==> src/rtl/popcount_stream.sv <==
// popcount_stream: streaming population-count engine with valid/ready handshakes.
// Pipeline: S1 (popcount + beat register) -> S2 (IDLE/ACCUM FSM with result
// register) -> output register. A single global advance signal stalls every
// stage together whenever the output register holds an unconsumed result.
module popcount_stream #(
  parameter int WIDTH = 8,
  parameter int ACC_W = 16
) (
  input  logic             clk,
  input  logic             rst,
  input  logic             in_valid,
  output logic             in_ready,
  input  logic [WIDTH-1:0] in_data,
  input  logic             in_last,
  input  logic             in_mode,
  output logic             out_valid,
  input  logic             out_ready,
  output logic [ACC_W-1:0] out_count,
  output logic             out_sat
);

  localparam int CNT_W = $clog2(WIDTH + 1);

  typedef enum logic [0:0] {
    ST_IDLE  = 1'b0,
    ST_ACCUM = 1'b1
  } state_t;

  // Set-bit count of one word; synthesises to an adder tree.
  function automatic logic [CNT_W-1:0] popcount_f(input logic [WIDTH-1:0] v);
    logic [CNT_W-1:0] c;
    c = {CNT_W{1'b0}};
    for (int i = 0; i < WIDTH; i++) begin
      c = c + {{(CNT_W-1){1'b0}}, v[i]};
    end
    return c;
  endfunction

  // Handshake and input-side signals
  logic             adv_s;
  logic             accept_s;
  logic             eff_mode_s;
  logic [ACC_W-1:0] cnt_ext_s;

  // S1 registers
  logic             s1_valid_r;
  logic [ACC_W-1:0] s1_cnt_r;
  logic             s1_last_r;
  logic             s1_mode_r;
  logic             burst_open_r;

  // S2 FSM and accumulator
  state_t           state_r;
  state_t           state_nxt_s;
  logic [ACC_W-1:0] acc_r;
  logic [ACC_W-1:0] acc_nxt_s;
  logic             sat_r;
  logic             sat_nxt_s;
  logic [ACC_W:0]   sum_s;
  logic             ovf_s;
  logic [ACC_W-1:0] sum_clamp_s;
  logic             res_valid_s;
  logic [ACC_W-1:0] res_count_s;
  logic             res_sat_s;

  // S2 result register
  logic             s2_valid_r;
  logic [ACC_W-1:0] s2_count_r;
  logic             s2_sat_r;

  // Output register
  logic             out_valid_r;
  logic [ACC_W-1:0] out_count_r;
  logic             out_sat_r;

  // Global advance: the pipeline moves unless a result is waiting on the consumer.
  // A beat inside an open burst always inherits burst mode.
  always_comb begin
    adv_s      = ~out_valid_r | out_ready;
    accept_s   = in_valid & adv_s;
    eff_mode_s = burst_open_r | in_mode;
    cnt_ext_s  = ACC_W'(popcount_f(in_data));
  end

  assign in_ready  = adv_s;
  assign out_valid = out_valid_r;
  assign out_count = out_count_r;
  assign out_sat   = out_sat_r;

  // S1: register the word count, beat valid, last flag and effective mode.
  always_ff @(posedge clk or posedge rst) begin
    if (rst) begin
      s1_valid_r <= 1'b0;
      s1_cnt_r   <= {ACC_W{1'b0}};
      s1_last_r  <= 1'b0;
      s1_mode_r  <= 1'b0;
    end else if (adv_s) begin
      s1_valid_r <= in_valid;
      s1_cnt_r   <= cnt_ext_s;
      s1_last_r  <= in_last;
      s1_mode_r  <= eff_mode_s;
    end
  end

  // Track whether a mode-1 burst is open on the input side.
  always_ff @(posedge clk or posedge rst) begin
    if (rst) begin
      burst_open_r <= 1'b0;
    end else if (accept_s) begin
      if (in_last) begin
        burst_open_r <= 1'b0;
      end else if (eff_mode_s) begin
        burst_open_r <= 1'b1;
      end
    end
  end

  // Saturating burst sum of the running accumulator and the current beat count.
  always_comb begin
    sum_s       = {1'b0, acc_r} + {1'b0, s1_cnt_r};
    ovf_s       = sum_s[ACC_W];
    sum_clamp_s = ovf_s ? {ACC_W{1'b1}} : sum_s[ACC_W-1:0];
  end

  // S2 next-state, accumulator update and result generation.
  always_comb begin
    state_nxt_s = state_r;
    acc_nxt_s   = acc_r;
    sat_nxt_s   = sat_r;
    res_valid_s = 1'b0;
    res_count_s = s1_cnt_r;
    res_sat_s   = 1'b0;
    case (state_r)
      ST_IDLE: begin
        if (s1_valid_r && s1_mode_r && !s1_last_r) begin
          acc_nxt_s   = s1_cnt_r;
          sat_nxt_s   = 1'b0;
          state_nxt_s = ST_ACCUM;
        end else if (s1_valid_r) begin
          res_valid_s = 1'b1;
          res_count_s = s1_cnt_r;
          res_sat_s   = 1'b0;
        end else begin
          state_nxt_s = ST_IDLE;
        end
      end
      ST_ACCUM: begin
        if (s1_valid_r && s1_last_r) begin
          res_valid_s = 1'b1;
          res_count_s = sum_clamp_s;
          res_sat_s   = sat_r | ovf_s;
          acc_nxt_s   = {ACC_W{1'b0}};
          sat_nxt_s   = 1'b0;
          state_nxt_s = ST_IDLE;
        end else if (s1_valid_r) begin
          acc_nxt_s = sum_clamp_s;
          sat_nxt_s = sat_r | ovf_s;
        end else begin
          state_nxt_s = ST_ACCUM;
        end
      end
      default: begin
        state_nxt_s = ST_IDLE;
        acc_nxt_s   = {ACC_W{1'b0}};
        sat_nxt_s   = 1'b0;
      end
    endcase
  end

  // S2 state: FSM, accumulator, sticky saturation and result register.
  always_ff @(posedge clk or posedge rst) begin
    if (rst) begin
      state_r    <= ST_IDLE;
      acc_r      <= {ACC_W{1'b0}};
      sat_r      <= 1'b0;
      s2_valid_r <= 1'b0;
      s2_count_r <= {ACC_W{1'b0}};
      s2_sat_r   <= 1'b0;
    end else if (adv_s) begin
      state_r    <= state_nxt_s;
      acc_r      <= acc_nxt_s;
      sat_r      <= sat_nxt_s;
      s2_valid_r <= res_valid_s;
      s2_count_r <= res_count_s;
      s2_sat_r   <= res_sat_s;
    end
  end

  // Output register: reload on advance, hold stable while the consumer stalls.
  always_ff @(posedge clk or posedge rst) begin
    if (rst) begin
      out_valid_r <= 1'b0;
      out_count_r <= {ACC_W{1'b0}};
      out_sat_r   <= 1'b0;
    end else if (adv_s) begin
      out_valid_r <= s2_valid_r;
      out_count_r <= s2_count_r;
      out_sat_r   <= s2_sat_r;
    end
  end

endmodule

==> config.mk <==
export PLATFORM = asap7
export DESIGN_NAME = popcount_stream
export DESIGN_NICKNAME = d
export VERILOG_FILES = /design/src/rtl/popcount_stream.sv
export SDC_FILE = /design/constraint.sdc
export NUM_CORES = 1
export LEC_CHECK = 0
export BUFFER_PORTS_ARGS = -buffer_cell BUFx3_ASAP7_75t_R
export CORE_MARGIN = 1
export CORE_UTILIZATION = 57
export CORNER = WC
export DETAILED_ROUTE_END_ITERATION = 16
export GPL_ROUTABILITY_DRIVEN = 0
export GPL_TIMING_DRIVEN = 0
export PLACE_DENSITY = 0.81
export SLEW_MARGIN = 0
export SYNTH_ARGS = -nofsm -noshare
export SYNTH_HDL_FRONTEND = slang
export SYNTH_SLANG_ARGS = --single-unit
export TNS_END_PERCENT = 30
==> constraint.sdc <==
# times in ps, capacitances in fF
create_clock -name clk -period 820 [get_ports clk]
set_input_delay 205 -clock clk [delete_from_list [all_inputs] [get_ports clk]]
set_output_delay 205 -clock clk [all_outputs]
set_load 1 [all_outputs]
Word level (Yosys, flattened, before mapping)
Cells that the tools add are included.
Word-level totals
  register bits: 62
  input bits: 14
  output and inout bits: 19
  logic and storage cells: 59
Cells by class
  add/sub/neg operators: 8
  equal/unequal tests: 2
  multiplexer cells: 22
  bitwise logic cells: 6
  reductions and logical operators: 7
Operators with widths (count)
  2-to-1 mux 16 bit: 5
  case mux 16 bit (2 select lines): 2
  adder 16 x 4 -> 17 bit: 1
  adder 4 x 1 -> 4 bit: 4
  2-to-1 mux 1 bit: 11
  case mux 1 bit (2 select lines): 4
  adder 3 x 1 -> 4 bit: 1
  adder 2 x 1 -> 3 bit: 1
  logical AND 1 bit: 3
  != test 3 x 2 -> 1 bit, second input constant: 1
  OR 1 bit: 3
  AND reduction 3 bit: 1
  adder 1 x 1 -> 2 bit: 1
  != test 2 bit, second input constant: 1
  inverter 1 bit: 2
  AND reduction 2 bit: 1
  nonzero test 2 bit: 1
  bitwise AND 1 bit: 1
  logical NOT 1 bit: 1

Logic depth before layout (Yosys ltp)
Gate-level depths: netlist of run 1.
  word-level depth: 7
  depth in mapped cells: 11
  gate-level depth less buffers: 11

Worst setup path after synthesis of run 1
Ideal clock, no wire load.
  kind: input -> register
  from: input port in_data[1]
  to: register s1_cnt_r[2]
  library setup time: 38.3 ps
  data arrival time: 688.3 ps
  data required time: 781.7 ps
  path slack: 93.4 ps
  cell stages on the path: 10
  path buffers: 0
  cells stage by stage: INVx1 -> FAx1 -> FAx1 -> INVx1 -> FAx1 -> INVx1 -> FAx1 -> OA21x2 -> OR3x1 -> OAI21x1
On the way
  longest elaborated chain between the ends: 7
RTL lines
  start, declared: RTL line 13  | input logic [WIDTH-1:0] in_data,
  adder 1 x 1 -> 2 bit: RTL line 34  | c = c + {{(CNT_W-1){1'b0}}, v[i]};
  adder 2 x 1 -> 3 bit: RTL line 34
  adder 3 x 1 -> 4 bit: RTL line 34
  adder 4 x 1 -> 4 bit (4 in series): RTL line 34
  end signal, assigned: RTL line 94  | s1_cnt_r <= {ACC_W{1'b0}};
  end signal, assigned: RTL line 99  | s1_cnt_r <= cnt_ext_s;
  end, declared: RTL line 47  | logic [ACC_W-1:0] s1_cnt_r;
No other way between the ends.
A chain may end at the register's enable or synchronous reset.

Final worst setup path of run 1
Same ends and word-level chain as after synthesis.

==> out/metrics.csv, run 1 <==
metric,value,unit
M3 WL,486,um
R2R Path Start,s1_cnt_r[0],
Max VDD drop,1840,uV
# Post-CTS Setup Buffers,0,
setup violators final,0,
post-DR vias/cell,6.69,
clock latency on the worst-skew pair,92,ps
Layout Utilization,70.4,%
Num Clock Sinks,62,
Slew headroom,63.1,%
critical setup path kind,primary input to flop,
Max stage delay on crit path,111,ps
ant diodes,0,
post-route M2 wirelength,335,um
TritonCTS clock tree,done,
hold path cells,1,
Setup crit end kind,flop,
fillers,457,
R2R setup slack,197,ps
static leakage,632,nW
Pwr Density,4480,nW/um2
DIE WIDTH,11.5,um
Pre-Repair DR Iteration Count,3,
Final Hold Fails,0,
GRT Overall Usage,9.09,%
largest net degree at the start of global routing,32,
final clock skew,8.63,ps
Max Fclk,1.43,GHz
hold_sp,s2_count_r[8],
Syn. warnings,1,
initial detailed-routing violation count,65,
RSZ-0062 raised after global routing,false,
vias in the first global route,3325,
Max H-tree Level,3,
"commonest cells after routing, fill and taps aside","62 x DFFASRHQNx1, 62 x TIEHIx1, 58 x INVx1",
Worst EP required,901,ps
hold_buf cts,0,
Post-DP HPWL,706,um
Worst Hold Class,flop to flop,
post-synthesis sequential area ratio,45.8,%
Sequential Area,23.5,um2
R2R cell count,11,
Syn Inst Count,359,
via count,3591,
fin. max-slew vios,0,
M4 WL,101,um
Synth area leader,DFFASRHQNx1,
CP Data Arrival Time,781,ps
WL/cell,1.77,um
die area,132,um2
CP max FO,3,
DRC viols,0,
share of layout cells above drive strength 1,33.7,%
CTS resizes,0,
"Remaining Overflow, GRT",0,
Worst R2R End,acc_r[13],
row cnt,34,
final net count,484,
CTS max path bufs,2,
Max Cap Viol,0,
clock root buffer,BUFx2,
I/O Buffers,32,
first-pass GRT wire length,1560,um
Tightest Pin Transition,118,ps
area of the multi-input gates,23.3,um2
Final min period,700,ps
post-synthesis cell type count,39,
Routed WL,953,um
CTS buffer count,9,
Critical Path Slowest Stage Cell,FAx1,
Fin Setup TNS,0,ps
outcome,"complete, no violations",
Final period util,85.4,%
IO Pins,33,
share of the synthesized area in the top cell type,45.8,%
core area,86.8,um2
synthesized area per cell,0.143,um2
"CTS clk-pin slew, worst paths",48,ps
Area Growth Syn to Fin,19.2,%
Starting Density,59.1,%
crit path launch type,primary input,
post-route ant nets,0,
CP Cell Sequence,BUFx3 -> INVx1 -> FAx1 -> FAx1 -> INVx1 -> FAx1 -> INVx1 -> FAx1 -> OR4x1 -> INVx1 -> OR3x1 -> OAI21x1,
Yosys reg bits,62,
mapped cell area,51.3,um2
Die H,11.5,um
synth top area cells,"DFFASRHQNx1 46%, OA21x2 7.0%, AO21x1 5.5%",
hold path endpoint,s2_count_r[8],
routing by layer:
metal	part of all wire, %	vias to the layer above	track usage [%]
M7	0	-	0
M6	0	0	0
M5	3.0	0	2.74
M4	11	29	2.01
M3	51	256	18.8
M2	35	1978	20.9
M1	-	1328	-
cell type report:
| class | instances | area share, % |
|---|---|---|
| timing repair buffer | 34 | 5.63 |
| clock inverter | 1 | 0.143 |
| tap | 68 | 3.25 |
| inverter | 60 | 4.37 |
| buffer | 22 | 2.96 |
| tie | 62 | 4.44 |
| sequential | 62 | 38.5 |
| clock buffer | 14 | 2.65 |
| multi-input combinational | 214 | 38.1 |
critical path, delay by kind of cell:
| kind | cells | cell delay (ps) |
|---|---|---|
| adder cells (fa/ha/maj) | 4 | 338 |
| AO/OA/AOI/OAI | 1 | 17 |
| AND/OR/NAND/NOR | 2 | 112 |
| buffers and inverters | 5 | 109 |
state kept, by name (all words and copies together), names as in the netlist:
register and flops:
acc_r 16, out_count 16, s2_count_r 16, s1_cnt_r 4, burst_open_r 1, out_sat 1
out_valid 1, s1_last_r 1, s1_mode_r 1, s1_valid_r 1, s2_sat_r 1, s2_valid_r 1
sat_r 1, state_r 1
logic make-up after synthesis:
| family | after synthesis | share of synthesized area [%] |
|---|---|---|
| flops | 62 | 45.8 |
| simple gates | 78 | 14.3 |
| fa+ha+maj | 5 | 1.99 |
| compound gates | 120 | 25.7 |
| buf+inv | 82 | 8.67 |
| other cells | 1 | 0.0853 |
| xor+xnor | 11 | 3.44 |
through the flow:
stage	cell area (um2)	instances	setup slack (ps)	hold WS (ps)	total power [W]
2_1_floorplan	53.9	420	93.4	82.4	0.000196
3_3_place_gp	58.7	520	42.6	85.0	0.000220
3_5_place_dp	59.4	522	23.9	85.6	0.000223
4_1_cts	61.1	537	121	84.6	0.000274
5_1_grt	61.1	537	94.0	86.4	0.000284
6_report	61.1	537	120	84.8	0.000274
where the power goes:
group | internal, W | total, W | switching [W] | leakage, nW
registers | 0.0000771 | 0.0000911 | 0.0000139 | 128
clock network | 0.0000274 | 0.0000518 | 0.0000243 | 29.2
logic | 0.0000656 | 0.000131 | 0.0000648 | 475
total | 0.000170 | 0.000274 | 0.000103 | 632
cell usage after synthesis (all sizes together):
library cell,number
AND2,8
AND3,6
AND4,1
AO21,37
AO22,5
AO221,3
AO222,1
AO32,3
AOI21,9
AOI211,1
BUF,22
DFFASRHQN,62
FA,5
INV,60
NAND2,23
NOR2,12
NOR3,1
OA21,35
OA211,6
OA222,1
OA31,1
OA33,1
OAI21,10
OAI22,7
OR2,10
OR3,12
OR4,4
OR5,1
TIEHI,1
XNOR2,8
XOR2,3
worst max path at each step:
stage	startpoint	end
6_report	in_data[1]	s1_cnt_r[2]
5_1_grt	in_data[1]	s1_cnt_r[2]
4_1_cts	in_data[1]	s1_cnt_r[2]
3_5_place_dp	in_data[1]	s1_cnt_r[2]
3_3_place_gp	in_data[1]	s1_cnt_r[2]
2_1_floorplan	in_data[1]	s1_cnt_r[2]
No activity file was read; power rests on OpenSTA's default activity.
==> run 2, diff against run 1 <==
- RECOVER_POWER: unset -> 100
==> run 2 against run 1 <==
Critical path depth is 6 lower. Register-to-register slack worse by 12 ps. Non-clock buffer count stayed put. Flip-flop and latch count stayed put. Critical path type is now primary input to output pin. Cell count stayed put. Clock skew is 0.40 ps higher. Largest cell class unchanged.
==> out/metrics.csv, run 2 (synthesized netlist as in run 1, its figures left out) <==
metric,value,unit,change
outcome,"complete, no violations",,
Cells after DPL,522,,unchanged
Max stage delay on crit path,76,ps,-35 ps
"commonest cells after routing, fill and taps aside","62 x DFFASRHQNx1, 62 x TIEHIx1, 60 x INVx1",,
Worst Hold Class,flop to flop,,
"CTS clk-pin slew, worst paths",48,ps,about the same
Worst EP required,615,ps,-286 ps
post-route ant nets,0,,unchanged
combinational power share,46.9,%,-0.9 points
Setup crit end kind,output pin,,
# Post-CTS Setup Buffers,0,,unchanged
Slew headroom,34.7,%,-28 points
ant diodes,0,,unchanged
IO Pins,33,,unchanged
DRC viols,0,,unchanged
Flop pwr share,33.8,%,+0.5 points
Critical Path Slowest Stage Cell,BUFx2,,
uppermost routed layer,M5,,
row cnt,34,,unchanged
"Remaining Overflow, GRT",0,,unchanged
largest net degree at the start of global routing,32,,unchanged
Max Fclk,1.42,GHz,-0.26%
Tightest Pin Transition,209,ps,+91.1 ps
I/O Buffers,32,,unchanged
hold_sp,s2_count_r[8],,
Pwr Density,4500,nW/um2,+0.44%
core area,86.8,um2,unchanged
Final period util,85.6,%,+0.22 points
RSZ-0062 raised after global routing,false,,
Pre-Repair DR Iteration Count,4,,+1
setup violators final,0,,unchanged
CP Buf/Inv Count,5,,unchanged
clock latency on the worst-skew pair,94,ps,about the same
Max H-tree Level,3,,unchanged
CTS max path bufs,2,,unchanged
Max VDD drop,1830,uV,-0.55%
M3 WL,493,um,+1.4%
CP max FO,10,,+7
WP depth,6,,-6
"Top cell by count, worst path",BUFx2,,
Routed WL,956,um,+0.31%
Die H,11.5,um,unchanged
WL/cell,1.78,um,+0.31%
die area,132,um2,unchanged
Max Cap Viol,0,,unchanged
Final Hold Fails,0,,unchanged
CTS resizes,0,,unchanged
critical setup path kind,primary input to output pin,,
gate family responsible for the most delay along the worst path,buffers and inverters,,
Sw Share,38.0,%,+0.31 points
hold_buf cts,0,,unchanged
final clock skew,9.03,ps,+0.405 ps
hold path cells,1,,unchanged
Worst R2R End,s2_sat_r,,
Num Clock Sinks,62,,unchanged
Post-DP HPWL,706,um,unchanged
Area Growth Syn to Fin,16.7,%,
hold path endpoint,s2_count_r[8],,
post-route M2 wirelength,330,um,-1.5%
vias in the first global route,3325,,unchanged
initial detailed-routing violation count,76,,+17%
R2R setup slack,184,ps,-12 ps
Fin Setup TNS,0,ps,unchanged
Final min period,702,ps,+1.83 ps
M4 WL,104,um,+3.0%
cell-internal power,0.000167,W,-2.1%
Layout Cells excl Fill,537,,unchanged
CP Cell Sequence,BUFx2 -> NOR2x1 -> INVx1 -> BUFx2 -> BUFx2 -> BUFx2,,
CP Data Arrival Time,497,ps,-284 ps
fin. max-slew vios,0,,unchanged
sw power,0.000102,W,-0.80%
Hold Slack,84.8,ps,-0.0142 ps
post-DR vias/cell,6.64,,-0.64%
first-pass GRT wire length,1560,um,unchanged
via count,3568,,-0.64%
clock root buffer,BUFx2,,
Total Power,0.000269,W,-1.6%
GRT Overall Usage,9.09,%,unchanged
R2R Path Start,s1_cnt_r[0],,
static leakage,587,nW,-7.1%
final net count,484,,unchanged
CTS buffer count,9,,unchanged
Starting Density,59.1,%,unchanged
TritonCTS clock tree,done,,
Clock Power Share,19.2,%,+0.3 points
share of layout cells above drive strength 1,32.8,%,-0.85 points
R2R cell count,11,,unchanged
crit path launch type,primary input,,
DIE WIDTH,11.5,um,unchanged
run 2: metrics by stage:
step           cell area (um2)  utilization [%]  setup slack, ps
3_5_place_dp              59.4             68.5             23.9
5_1_grt                   59.9             69.0             91.0
6_report                  59.9             69.0              118
2_1_floorplan             53.9                -             93.4
4_1_cts                   61.1             70.4              121
3_3_place_gp              58.7             67.7             42.6
run 2: worst register-to-register path: cells and delay by family, from the launching register on:
family | cells | stage delay [ps]
AO/OA/AOI/OAI | 3 | 125
adder cells (fa/ha/maj) | 1 | 46
buffers and inverters | 4 | 170
flip-flops | 1 | 122
AND/OR/NAND/NOR | 3 | 152
run 2: how the worst max path moves through the flow:
stage	to	slack, ps	start
floorplan	s1_cnt_r[2]	93	in_data[1]
global placement	s1_cnt_r[2]	43	in_data[1]
detailed placement	s1_cnt_r[2]	24	in_data[1]
CTS	s1_cnt_r[2]	121	in_data[1]
global route	s1_cnt_r[2]	91	in_data[1]
finish	in_ready	118	out_ready
run 2: final cells by class:
class	instances	area (um2)
Multi-Input combinational cell	214	23.1
Sequential cell	62	23.5
Tie cell	62	2.71
Clock inverter	1	0.0875
Inverter	60	2.62
Clock buffer	14	1.62
Timing Repair Buffer	34	2.62
Tap cell	68	1.98
Fill cell	477	26.9
Buffer	22	1.60
run 2: power groups by stage:
| stage | Combinational (W) | Clock, W | Sequential (W) |
|---|---|---|---|
| after floorplan | 0.000105 | 0 | 0.0000905 |
| after global routing | 0.000132 | 0.0000545 | 0.0000923 |
| after CTS | 0.000131 | 0.0000521 | 0.0000909 |
| after detailed placement | 0.000130 | 0 | 0.0000926 |
| final | 0.000126 | 0.0000518 | 0.0000911 |
| after global placement | 0.000128 | 0 | 0.0000924 |
run 2: metal layers:
| layer | track usage (%) | up-vias |
|---|---|---|
| M3 | 18.8 | 243 |
| M4 | 2.01 | 28 |
| M7 | 0 | - |
| M6 | 0 | 0 |
| M1 | - | 1328 |
| M2 | 20.9 | 1969 |
| M5 | 2.74 | 0 |
==> run 3, diff against run 2 <==
- CORE_ASPECT_RATIO: unset -> 0.6
- PLACE_DENSITY: 0.81 -> unset
- PLACE_DENSITY_LB_ADDON: unset -> 0.1
- RECOVER_POWER: 100 -> unset
==> run 3 against run 2 <==
Worst setup slack got worse by 11 ps. Via count increased by 2.3%. Sequential power increased by 0.5%. Count of clock-buffer cells in the layout unchanged. Routed wire length increased by 4.4%.
==> out/metrics.csv, run 3 (synthesized netlist as in run 1, its figures left out) <==
metric,value,unit,change
first-pass GRT wire length,1580,um,+0.96%
GRT Overall Usage,9.55,%,+0.46 points
final net count,484,,unchanged
Total Power,0.000278,W,+3.3%
Final period util,86.9,%,+1.3 points
RSZ-0062 raised after global routing,false,,
critical setup path kind,primary input to flop,,
Max stage delay on crit path,112,ps,+37 ps
"CTS clk-pin slew, worst paths",32,ps,-16 ps
post-route ant nets,0,,unchanged
I/O Buffers,32,,unchanged
"commonest cells after routing, fill and taps aside","62 x DFFASRHQNx1, 62 x TIEHIx1, 58 x INVx1",,
Worst Hold Class,flop to flop,,
CP Cell Sequence,BUFx3 -> INVx1 -> FAx1 -> FAx1 -> INVx1 -> FAx1 -> INVx1 -> FAx1 -> OR4x1 -> INVx1 -> OR3x1 -> OAI21x1,,
DIE WIDTH,14.2,um,+24%
initial detailed-routing violation count,101,,+33%
Fin Setup TNS,0,ps,unchanged
core area,85.7,um2,-1.2%
clock root buffer,BUFx4,,
clock latency on the worst-skew pair,90,ps,-4 ps
Sequential Area,23.5,um2,unchanged
Starting Density,59.9,%,+0.74 points
share of layout cells above drive strength 1,33.8,%,+0.99 points
Post-DP HPWL,743,um,+5.3%
TritonCTS clock tree,done,,
vias in the first global route,3082,,-7.3%
ant diodes,0,,unchanged
Area Growth Syn to Fin,18.3,%,
Setup crit end kind,flop,,
outcome,"complete, no violations",,
final instance area,60.7,um2,+1.4%
final clock skew,5.79,ps,-3.24 ps
CP max FO,3,,-7
Final Hold Fails,0,,unchanged
Critical Path Slowest Stage Cell,FAx1,,
CTS max path bufs,2,,unchanged
WL/cell,1.91,um,+7.4%
fin. max-slew vios,0,,unchanged
IO Pins,33,,unchanged
Die H,9.35,um,-19%
setup violators final,0,,unchanged
via count,3651,,+2.3%
Tightest Pin Transition,121,ps,-88.2 ps
Pwr Density,4590,nW/um2,+1.9%
Num Clock Sinks,62,,unchanged
die area,133,um2,+0.94%
CTS buffer count,9,,unchanged
placed cell areas,58.8,um2,-0.98%
Max VDD drop,1570,uV,-14%
Routed WL,998,um,+4.4%
Max H-tree Level,3,,unchanged
Max Cap Viol,0,,unchanged
Pre-Repair DR Iteration Count,4,,unchanged
crit path launch type,primary input,,
Max Fclk,1.40,GHz,-1.5%
Slew headroom,62.2,%,+28 points
Worst EP required,900,ps,+285 ps
fillers,456,,-4.4%
"Remaining Overflow, GRT",0,,unchanged
row cnt,26,,-24%
post-DR vias/cell,6.99,,+5.3%
static leakage,632,nW,+7.6%
CTS resizes,0,,unchanged
Final min period,713,ps,+10.6 ps
DRC viols,0,,unchanged
hold_buf cts,0,,unchanged
# Post-CTS Setup Buffers,0,,unchanged
area of the multi-input gates,23.3,um2,+0.76%
CP Data Arrival Time,793,ps,+296 ps
largest net degree at the start of global routing,25,,-22%
[run 3: changes by cell type in the layout (fill, tap and decap cells not counted), moves of 2 or more]
| cell | before | now |
|---|---|---|
| BUFx4 | 0 | 9 |
| NAND2x1 | 23 | 21 |
| BUFx3 | 10 | 33 |
| BUFx12f | 0 | 3 |
| INVx3 | 0 | 3 |
| BUFx2 | 55 | 21 |
| BUFx10 | 3 | 1 |
| INVx1 | 60 | 58 |
| NAND2x2 | 0 | 2 |
[run 3: where the power goes]
part | leakage (nW) | switching, W | internal (W)
clock network | 32.1 | 0.0000244 | 0.0000306
registers | 128 | 0.0000141 | 0.0000774
logic | 472 | 0.0000657 | 0.0000655
[run 3: worst paths after layout]
kind / endpoint / from / slack (ps) / cells past startpoint
min reg2reg: out_valid / s2_valid_r / 80 / 1
max in group asynchronous: out_count[13] / rst / 547 / 4
min in group asynchronous: s1_valid_r / rst / 133 / 2
max: s1_cnt_r[2] / in_data[1] / 107 / 12
min: out_valid / s2_valid_r / 80 / 1
max reg2reg: acc_r[13] / s1_cnt_r[0] / 191 / 11
[run 3: stage by stage]
stage / setup slack [ps] / hold slack, ps / std cells / util, %
2_1_floorplan: 93.4 / 82.4 / 420 / -
6_report: 107 / 79.8 / 522 / 70.8
3_3_place_gp: 33.4 / 85.1 / 504 / 68.0
3_5_place_dp: 9.91 / 85.5 / 506 / 68.7
4_1_cts: 106 / 80.4 / 522 / 70.8
5_1_grt: 92.5 / 83.0 / 522 / 70.8
[run 3: final cells by class]
type / instances / area share [%]
sequential: 62 / 38.7
multi-input combinational: 214 / 38.4
timing repair buffer: 34 / 5.48
tie: 62 / 4.47
inverter: 60 / 4.40
buffer: 22 / 2.98
clock buffer: 14 / 2.84
tap: 52 / 2.50
clock inverter: 2 / 0.240
[run 3: routing by layer]
| layer | share of wire, % | up-vias | global-route usage [%] | wire [um] |
|---|---|---|---|---|
| M4 | 13 | 26 | 3.60 | 132 |
| M2 | 40 | 2014 | 24.9 | 398 |
| M7 | 0 | - | 0 | 0 |
| M5 | 1.9 | 0 | 1.97 | 19 |
| M6 | 0 | 0 | 0 | 0 |
| M3 | 45 | 281 | 16.7 | 447 |
| M1 | - | 1330 | - | - |
[run 3: critical path, delay by kind of cell]
kind	cells	cell delay (ps)
buffers and inverters	5	111
AO/OA/AOI/OAI	1	18
adder cells (fa/ha/maj)	4	340
AND/OR/NAND/NOR	2	119
